$ cat config.mk
export PLATFORM = asap7
export DESIGN_NAME = td4_cpu_top
export DESIGN_NICKNAME = d
export VERILOG_FILES = /design/src/rtl/td4_cpu_top.sv
export SDC_FILE = /design/constraint.sdc
export NUM_CORES = 1
export LEC_CHECK = 0
export ABC_AREA = 0
export BUFFER_PORTS_ARGS = -buffer_cell BUFx4_ASAP7_75t_R
export CORE_ASPECT_RATIO = 1.4
export CORE_MARGIN = 1
export CORE_UTILIZATION = 35
export CORNER = BC
export CTS_BUF_LIST = BUFx2_ASAP7_75t_R BUFx4_ASAP7_75t_R BUFx8_ASAP7_75t_R
export CTS_CLUSTER_DIAMETER = 15
export DETAILED_ROUTE_END_ITERATION = 7
export GPL_ROUTABILITY_DRIVEN = 1
export PLACE_DENSITY = 0.53
export REMOVE_ABC_BUFFERS = 1
export SLEW_MARGIN = 20
export SYNTH_ARGS = -nofsm -noshare
export SYNTH_HDL_FRONTEND = slang
export SYNTH_SLANG_ARGS = --single-unit
$ cat constraint.sdc
# times in ps, capacitances in fF
create_clock -name pin_clock -period 379 [get_ports pin_clock]
set_clock_uncertainty 10 [all_clocks]
set_input_delay 37.9 -clock pin_clock [delete_from_list [all_inputs] [get_ports pin_clock]]
set_output_delay 37.9 -clock pin_clock [all_outputs]
set_load 0.5 [all_outputs]
$ cat src/rtl/td4_cpu_top.sv
// TD4-class 4-bit teaching CPU: ROM, A/B, LED port, PC, carry, 4-bit adder.
// Optional TD4_INPUT_SYNC_EN adds a 2-flop synchronizer on pin_switch.
module td4_cpu_top #(
  parameter int unsigned  CLK_DIV   = 1,
  parameter logic [127:0] ROM_IMAGE =
    128'h0000_0000_0000_0000_00F6_BFE2_5190_4020
) (
  input  logic       pin_clock,
  input  logic       pin_n_reset,
  input  logic [3:0] pin_switch,
  output logic [3:0] pin_led
);

  localparam logic [23:0] CNT_MAX = 24'(CLK_DIV - 1);

  logic [23:0] div_cnt;
  logic        step;

  logic [3:0] a;
  logic [3:0] b;
  logic [3:0] led;
  logic [3:0] pc;
  logic       carry;

  logic [7:0] instr;
  logic [3:0] op;
  logic [3:0] im;
  logic [3:0] sw_in;

  logic [3:0] src;
  logic [3:0] sum;
  logic       c;
  logic       wr_a;
  logic       wr_b;
  logic       wr_led;
  logic       use_c;
  logic       jmp;

  assign step = (div_cnt == CNT_MAX);

  always_ff @(posedge pin_clock or negedge pin_n_reset) begin
    if (!pin_n_reset) begin
      div_cnt <= '0;
    end else if (step) begin
      div_cnt <= '0;
    end else begin
      div_cnt <= div_cnt + 24'd1;
    end
  end

`ifdef TD4_INPUT_SYNC_EN
  logic [3:0] sw_meta;
  logic [3:0] sw_sync;

  always_ff @(posedge pin_clock or negedge pin_n_reset) begin
    if (!pin_n_reset) begin
      sw_meta <= '0;
      sw_sync <= '0;
    end else begin
      sw_meta <= pin_switch;
      sw_sync <= sw_meta;
    end
  end

  assign sw_in = sw_sync;
`else
  assign sw_in = pin_switch;
`endif

  assign instr = ROM_IMAGE[{pc, 3'b000} +: 8];
  assign op    = instr[7:4];
  assign im    = instr[3:0];

  always_comb begin
    src    = 4'h0;
    wr_a   = 1'b0;
    wr_b   = 1'b0;
    wr_led = 1'b0;
    use_c  = 1'b0;
    jmp    = 1'b0;
    unique case (op)
      4'h0: begin src = a;     wr_a = 1'b1;   use_c = 1'b1; end
      4'h1: begin src = b;     wr_a = 1'b1;   use_c = 1'b1; end
      4'h2: begin src = sw_in; wr_a = 1'b1;   use_c = 1'b1; end
      4'h3: begin src = 4'h0;  wr_a = 1'b1;   use_c = 1'b1; end
      4'h4: begin src = a;     wr_b = 1'b1;   use_c = 1'b1; end
      4'h5: begin src = b;     wr_b = 1'b1;   use_c = 1'b1; end
      4'h6: begin src = sw_in; wr_b = 1'b1;   use_c = 1'b1; end
      4'h7: begin src = 4'h0;  wr_b = 1'b1;   use_c = 1'b1; end
      4'h9: begin src = b;     wr_led = 1'b1; use_c = 1'b1; end
      4'hB: begin src = 4'h0;  wr_led = 1'b1; end
      4'hE: jmp = ~carry;
      4'hF: jmp = 1'b1;
      default: ;
    endcase
  end

  assign {c, sum} = {1'b0, src} + {1'b0, im};

  always_ff @(posedge pin_clock or negedge pin_n_reset) begin
    if (!pin_n_reset) begin
      a     <= '0;
      b     <= '0;
      led   <= '0;
      pc    <= '0;
      carry <= 1'b0;
    end else if (step) begin
      if (wr_a)   a   <= sum;
      if (wr_b)   b   <= sum;
      if (wr_led) led <= sum;
      pc    <= jmp ? im : pc + 4'd1;
      carry <= use_c & c;
    end
  end

  assign pin_led = led;

endmodule

After elaboration in Yosys (flattened, before gate mapping)
Index checks and enable logic that the tools add are counted.
{"block": "op_classes", "add_sub_neg": 3, "mul": 0, "n_div": 0, "order_cmp": 0, "n_eq_ne": 11, "shifts": 1, "n_mux": 8, "n_bitwise": 2, "n_reduce_logical": 12}
{"cell": "$shiftx A128 B8 Y8 const A", "count": 1}
{"cell": "$add A24 B1 Y24 const B", "count": 1}
{"cell": "$logic_not A24 Y1", "count": 1}
{"cell": "$mux W24", "count": 1}
{"cell": "$eq A4 B3 Y1 const B", "count": 4}
{"cell": "$eq A4 B4 Y1 const B", "count": 4}
{"cell": "$pmux W4 S3", "count": 1}
{"cell": "$reduce_or A9 Y1", "count": 1}
{"cell": "$eq A4 B2 Y1 const B", "count": 2}
{"cell": "$reduce_or A4 Y1", "count": 2}
{"cell": "$reduce_and A2 Y1", "count": 3}
{"cell": "$reduce_or A2 Y1", "count": 3}
{"cell": "$add A4 B4 Y5", "count": 1}
{"cell": "$add A4 B1 Y4 const B", "count": 1}
{"cell": "$eq A4 B1 Y1 const B", "count": 1}
{"cell": "$logic_not A4 Y1", "count": 1}
{"cell": "$mux W1", "count": 4}
{"cell": "$mux W4", "count": 1}
{"cell": "$reduce_or A3 Y1", "count": 1}
{"cell": "$pmux W1 S2", "count": 1}
{"cell": "$and A1 B1 Y1", "count": 1}
{"cell": "$not A1 Y1", "count": 1}
{"block": "word_totals", "register_bits": 41, "latch_bits": 0, "ram_bits": 0, "romBits": 0, "input_bits": 6, "output_inout_bits": 4, "word_cells": 43, "mem_count": 0}

Depth between registers and ports, before layout
Gate-level depths: netlist of the first run.
{"block": "logic_depth", "ltp_word": 6, "mapped_depth": 8, "depth_no_buf": 6}

Least setup slack after synthesis of the first run
Ideal clock, no wire load.
{"block": "synth_timing", "kind": "register -> register", "from": "register div_cnt[0]", "to": "register div_cnt[23]", "setup_time_ps": 14.7, "arrival_ps": 266.2, "t_required_ps": 354.3, "setup_slack_ps": 88.1, "path_stages_with_launch": 7, "n_path_buf": 0, "period_less_slack_ps": 290.9, "cell_sequence": "DFFASRHQNx1 OR4x2 OR4x2 OR4x2 OR5x1 OR3x2 XOR2x2"}
{"block": "synth_between", "elab_chain_len": 2, "word_cells_on_any_way": 3, "cone_classes": "add/sub (1); mux (1); reduce/logical (1)"}
{"item": "start, declared", "line": "16", "text": "logic [23:0] div_cnt;"}
{"item": "start signal, assigned", "line": "47", "text": "div_cnt <= div_cnt + 24'd1;"}
{"item": "$add A24 B1 Y24 / $logic_not A24 Y1 (equally long branches)", "line": "47, 39"}
{"item": "$mux W24 (*)", "line": "44", "text": "end else if (step) begin"}
Every way passes the cells marked *; elsewhere a longest branch is shown, timed or not.
A chain may end at the register's enable or synchronous reset.

Worst setup path after layout of the first run
Same ends and word-level chain as after synthesis.

==> results.json, run 1 <==
{
  "critical-path-slowest-cell": "DFFASRHQNx1",
  "yosys.area.top_type_share_pct": 47.6,
  "firstDrtPassIters": 3,
  "dp_cells": 334,
  "clockRootBuffer": "BUFx4",
  "synth-main-ff-cell": "DFFASRHQNx1",
  "async_reset_ff_share_pct": 100,
  "cp_common_cell": "OR4x2",
  "htreeDepth": 2,
  "ys_warn_count": 1,
  "first_global_vias": 1817,
  "ys_types": 33,
  "drc": 0,
  "hold-worst-slack_ps": 4.88,
  "fin_util_pct": 41.5,
  "crit_chain": "OR4x2 > OR4x2 > OR4x2 > OR5x1 > OR3x2 > XOR2x2",
  "slew_violations": 0,
  "synthMostInstantiatedCell": "DFFASRHQNx1",
  "cts_setup_buffers": 0,
  "pre_cts_ws_ps": 78.9,
  "fp-row-count": 42,
  "synthesis.instances": 207,
  "synth_top_cell_by_area": "DFFASRHQNx1",
  "overflow": 0,
  "routabilityCongestion": 0.572,
  "vias": 2023,
  "p_leak_nw": 18.6,
  "final_nets": 264,
  "path_clk_slew_ps": 17,
  "die_w_um": 10.2,
  "antenna_left": 0,
  "dieArea_um2": 136,
  "slew_headroom_pct": 67.1,
  "port_buffers": 9,
  "rsz0062_at_grt": "false",
  "setup_tns_ps": 0,
  "ir_drop_mv": 3.69,
  "drt-wirelength-per-cell_um": 1.57,
  "p_per_area_mw_per_mm2": 16800,
  "start_util_pct": 35.5,
  "criticalPathCategory": "reg2reg",
  "min_path_type": "in2async",
  "clkLatencyLatePin_ps": 43,
  "avgSynthCellArea_um2": 0.158,
  "slowest_delay_ps": 58,
  "setup_viol": 0,
  "drive_gt1_share_pct": 32.4,
  "startpoint_type": "flip-flop",
  "ys_seq_area_share_pct": 47.6,
  "fin_crit_sh_pct": 80.1,
  "period_needed_ps": 303,
  "core_area_um2": 91.9,
  "crit_buf_inv": 0,
  "outcome": "complete, no violations",
  "synth_area_leaders": "DFFASRHQNx1 48%, XOR2x2 8.4%, NAND2x1 3.5%",
  "r2r-start": "div_cnt[0]",
  "hold_viol_final": 0,
  "cts.sinks": 41,
  "drt-vias-per-instance": 5.90,
  "fmax_mhz": 3300,
  "drv_cap": 0,
  "yosys-top-cells-count": "41 x DFFASRHQNx1, 17 x XOR2x2, 13 x INVx1, 13 x NAND2x1, 12 x AO21x1",
  "cts_buffers": 5,
  "setup_slack_ps": 75.6,
  "fin_cells": 343,
  "ios": 10,
  "initialDrtViolationCount": 58,
  "grt_use_total_pct": 5.20,
  "wl_um": 540,
  "yosys_register_bits": 41,
  "grt_max_degree": 42,
  "clockBufferDepth": 2,
  "fp.dieH_um": 13.4,
  "diodes": 0,
  "grt_pass1_wl_um": 875,
  "cp.required_ps": 398,
  "worstPathMaxFanout": 6,
  "worst_pin_slew_ps": 105,
  "netlist_area_um2": 32.6,
  "cts_tree": "done",
  "hpwlAfterDp_um": 394,
  "crit_path_start": "div_cnt[0]",
  "arrival_ps": 323,
  "cp_top_family": "simple AND/OR/NAND/NOR gates",
  "fill_cells": 490,
  "syn_to_final_growth_pct": 16.8,
  "endpoint_kind": "flip-flop"
}
## sequential cells by signal, summed over array words and instances (netlist names)
register,count
b,4
carry,1
a,4
pin_led,4
div_cnt,24
pc,4
## layout make-up
type                    instances  area, µm²  share of cell area, %
multi-input cells             145       16.0                   41.9
inverters                      13      0.569                   1.49
clock inverters                 2      0.117                  0.306
clock buffers                   6      0.583                   1.53
well taps                      84       2.45                   6.43
repair buffers                 11       1.08                   2.83
tie cells                      41       1.79                   4.71
flip-flops and latches         41       15.5                   40.8
## routing by layer
metal | GRT usage [%] | routed length [µm] | up-vias
M1 | - | - | 774
M2 | 10.5 | 201 | 1169
M3 | 11.4 | 297 | 67
M4 | 1.34 | 29 | 13
M5 | 1.90 | 12 | 0
M6 | 0 | 0 | 0
M7 | 0 | 0 | -
## worst paths after layout
path	cells after the start	slack, ps	endpoint
max in group asynchronous	2	328	div_cnt[19]
setup / recovery	6	76	div_cnt[23]
min in group pin_clock	1	30	pin_led[3]
hold reg to reg	1	30	pin_led[3]
setup reg to reg	6	76	div_cnt[23]
hold / removal	2	5	pin_led[2]
## cells by family (layout without fill, tap and decap cells)
logic type / after synthesis / after routing / synth area share, %
buffers and inverters: 20 / 32 / 3.31
other: 1 / 41 / 0.134
xor gates and xnor gates: 22 / 22 / 10.8
and+or+nand+nor: 81 / 81 / 24.0
AOI/OAI and AO/OA: 42 / 42 / 14.1
DFF: 41 / 41 / 47.6
## through the flow
stage | power [W] | instance area (µm²)
after CTS | 0.000644 | 38.1
after detailed placement | 0.000554 | 37.3
final | 0.000640 | 38.1
after global placement | 0.000554 | 37.3
after global routing | 0.000664 | 38.1
after floorplan | 0.000498 | 33.9
## where the power goes
part	switching, W	total (W)	internal (W)
sequential	0.0000452	0.000216	0.000170
clock	0.0000519	0.0000886	0.0000367
combinational	0.000160	0.000336	0.000176
total	0.000257	0.000640	0.000383
## layout by cell type (no fill, tap or decap), types with 2 or more instances in the layout
master / n
XNOR2x2: 5
OR3x4: 4
OR4x2: 4
INVx2: 2
OR5x1: 2
INVx1: 13
OR3x1: 9
OR2x2: 6
NAND2x1: 13
OAI21x1: 7
AO21x1: 12
AND4x1: 9
BUFx2: 2
DFFASRHQNx1: 41
OA21x2: 11
NOR2x1: 10
BUFx4: 14
AND2x2: 10
AOI21x1: 4
TIEHIx1: 41
XOR2x2: 17
OR4x1: 2
OA211x2: 3
AND3x1: 6
## worst reg2reg max path, stage delays in order, from the launching register on
cell,delay [ps]
DFFASRHQNx1,58
OR4x2,45
OR4x2,43
OR4x2,39
OR5x1,42
OR3x2,29
XOR2x2,25
## timing repair
action,in CTS,in global routing
hold endpoints to repair,6,0
resized for setup,0,0
hold buffers,1,0
Power figures use the tool's default switching activity.
==> run 2: changes to the inputs <==
- clock period: 379 -> 280 ps (I/O delays scaled with it)
==> run 2 against run 1 <==
- setup slack worse by 69 ps
- critical path depth unchanged
- combinational power up 46%
- global-route usage up 0.11 points
- sequential cell count unchanged
- count of clock-buffer cells in the layout up 1
- via count up 0.94%
- wire length up 1.7%
- worst hold slack better by 1.1 ps
- register-to-register slack worse by 69 ps
- first-iteration DRC count down 8.6%
==> results.json, run 2 (synthesis results as in run 1) <==
{
  "syn_to_final_growth_pct": 21.7,
  "dieArea_um2": 136,
  "rsz0062_at_grt": "false",
  "htreeDepth": 2,
  "arrival_ps": 291,
  "power.switching_w": 0.000349,
  "p_leak_nw": 20.7,
  "cts_tree": "done",
  "worstPathMaxFanout": 4,
  "initialDrtViolationCount": 53,
  "endpoint_kind": "flip-flop",
  "ir_drop_mv": 4.63,
  "startpoint_type": "flip-flop",
  "clockRootBuffer": "BUFx4",
  "drive_gt1_share_pct": 36.4,
  "cts_resized": 0,
  "routabilityCongestion": 0.559,
  "p_seq_share_pct": 30.0,
  "fp-row-count": 42,
  "setup_slack_ps": 7.08,
  "path_clk_slew_ps": 18,
  "overflow": 0,
  "final_nets": 280,
  "first_global_vias": 1961,
  "grt_pass1_wl_um": 898,
  "r2r_cells": 6,
  "wl_um": 549,
  "dp_cells": 349,
  "p_int_w": 0.000559,
  "firstDrtPassIters": 3,
  "cts_setup_buffers": 0,
  "drc": 0,
  "drt-wirelength-per-cell_um": 1.53,
  "top_register": "div_cnt",
  "combPwrFrac_pct": 53.9,
  "cts.sinks": 41,
  "period_needed_ps": 273,
  "core_area_um2": 91.9,
  "layout_common_cells": "41 x DFFASRHQNx1, 41 x TIEHIx1, 17 x XOR2x2, 16 x BUFx3, 14 x BUFx4",
  "p_per_area_mw_per_mm2": 22900,
  "worst_pin_slew_ps": 85.3,
  "postCtsHoldBufs": 1,
  "grt_use_total_pct": 5.31,
  "power_frac_clock_pct": 16.1,
  "min_path_type": "in2async",
  "slew_headroom_pct": 73.4,
  "cts_buffers": 5,
  "vias": 2042,
  "die_w_um": 10.2,
  "setup_tns_ps": 0,
  "slew_violations": 0,
  "clkLatencyLatePin_ps": 42,
  "drt-vias-per-instance": 5.69,
  "clockBufferDepth": 2,
  "p_sw_share_pct": 38.5,
  "criticalPathCategory": "reg2reg",
  "drv_cap": 0,
  "hold_viol_final": 0,
  "hold-worst-slack_ps": 6.03,
  "pre_cts_ws_ps": 10.5,
  "diodes": 0,
  "antenna_left": 0,
  "start_util_pct": 35.5,
  "hpwlAfterDp_um": 411,
  "fp.dieH_um": 13.4,
  "fmax_mhz": 3660,
  "ios": 10,
  "grt_max_degree": 42,
  "fin_crit_sh_pct": 97.5,
  "largest_register_ffs": 24,
  "cp.required_ps": 298,
  "setup_viol": 0,
  "outcome": "complete, no violations",
  "port_buffers": 9,
  "fin_cells": 359
}
==> run 2: cell types whose count changed in the layout (fill, tap and decap cells not counted), sizes merged <==
| cell | change |
|---|---|
| BUF | +17 |
| INV | -1 |
==> run 2: power by group through the flow <==
stage | Clock (W) | Sequential [W] | Combinational (W)
floorplan | 0 | 0.000300 | 0.000375
global placement | 0 | 0.000277 | 0.000490
detailed placement | 0 | 0.000277 | 0.000489
CTS | 0.000151 | 0.000273 | 0.000492
global route | 0.000156 | 0.000275 | 0.000511
finish | 0.000146 | 0.000272 | 0.000490
==> run 2: path summary, 6_finish.rpt <==
kind,start,end,slack [ps]
worst min register to register,pin_led[3],pin_led[3],30
min in group pin_clock,pin_led[3],pin_led[3],30
worst max-delay path,div_cnt[7],div_cnt[23],7
worst min-delay path,pin_n_reset,pin_led[1],6
worst max register to register,div_cnt[7],div_cnt[23],7
max in group asynchronous,pin_n_reset,div_cnt[23],227
==> run 2: through the flow <==
stage	total power, W	utilization, %	instance area [µm²]
CTS	0.000915	43.1	39.6
global placement	0.000768	42.1	38.6
floorplan	0.000674	-	33.9
detailed placement	0.000766	42.1	38.6
finish	0.000908	43.2	39.7
global route	0.000942	43.2	39.7
==> run 2: worst max-delay path, stage by stage (launching register included) <==
cell         delay [ps]
DFFASRHQNx1          48
OR4x1                34
OR4x2                34
OR4x2                37
OR5x1                42
OR3x2                28
XOR2x2               24
==> run 2: cell type report <==
| class | instances | area, µm² |
|---|---|---|
| clock buffers | 7 | 0.860 |
| tie cells | 41 | 1.79 |
| clock inverters | 1 | 0.0583 |
| fillers | 458 | 52.2 |
| inverters | 13 | 0.569 |
| well taps | 84 | 2.45 |
| flip-flops and latches | 41 | 15.5 |
| repair buffers | 27 | 2.46 |
| multi-input cells | 145 | 16.0 |
==> run 2: layer usage <==
| metal | up-vias | track usage, % | wire length (µm) |
|---|---|---|---|
| M4 | 16 | 1.56 | 27 |
| M6 | 0 | 0 | 0 |
| M2 | 1161 | 10.2 | 197 |
| M5 | 0 | 2.26 | 19 |
| M3 | 59 | 11.7 | 305 |
| M7 | - | 0 | 0 |
| M1 | 806 | - | - |
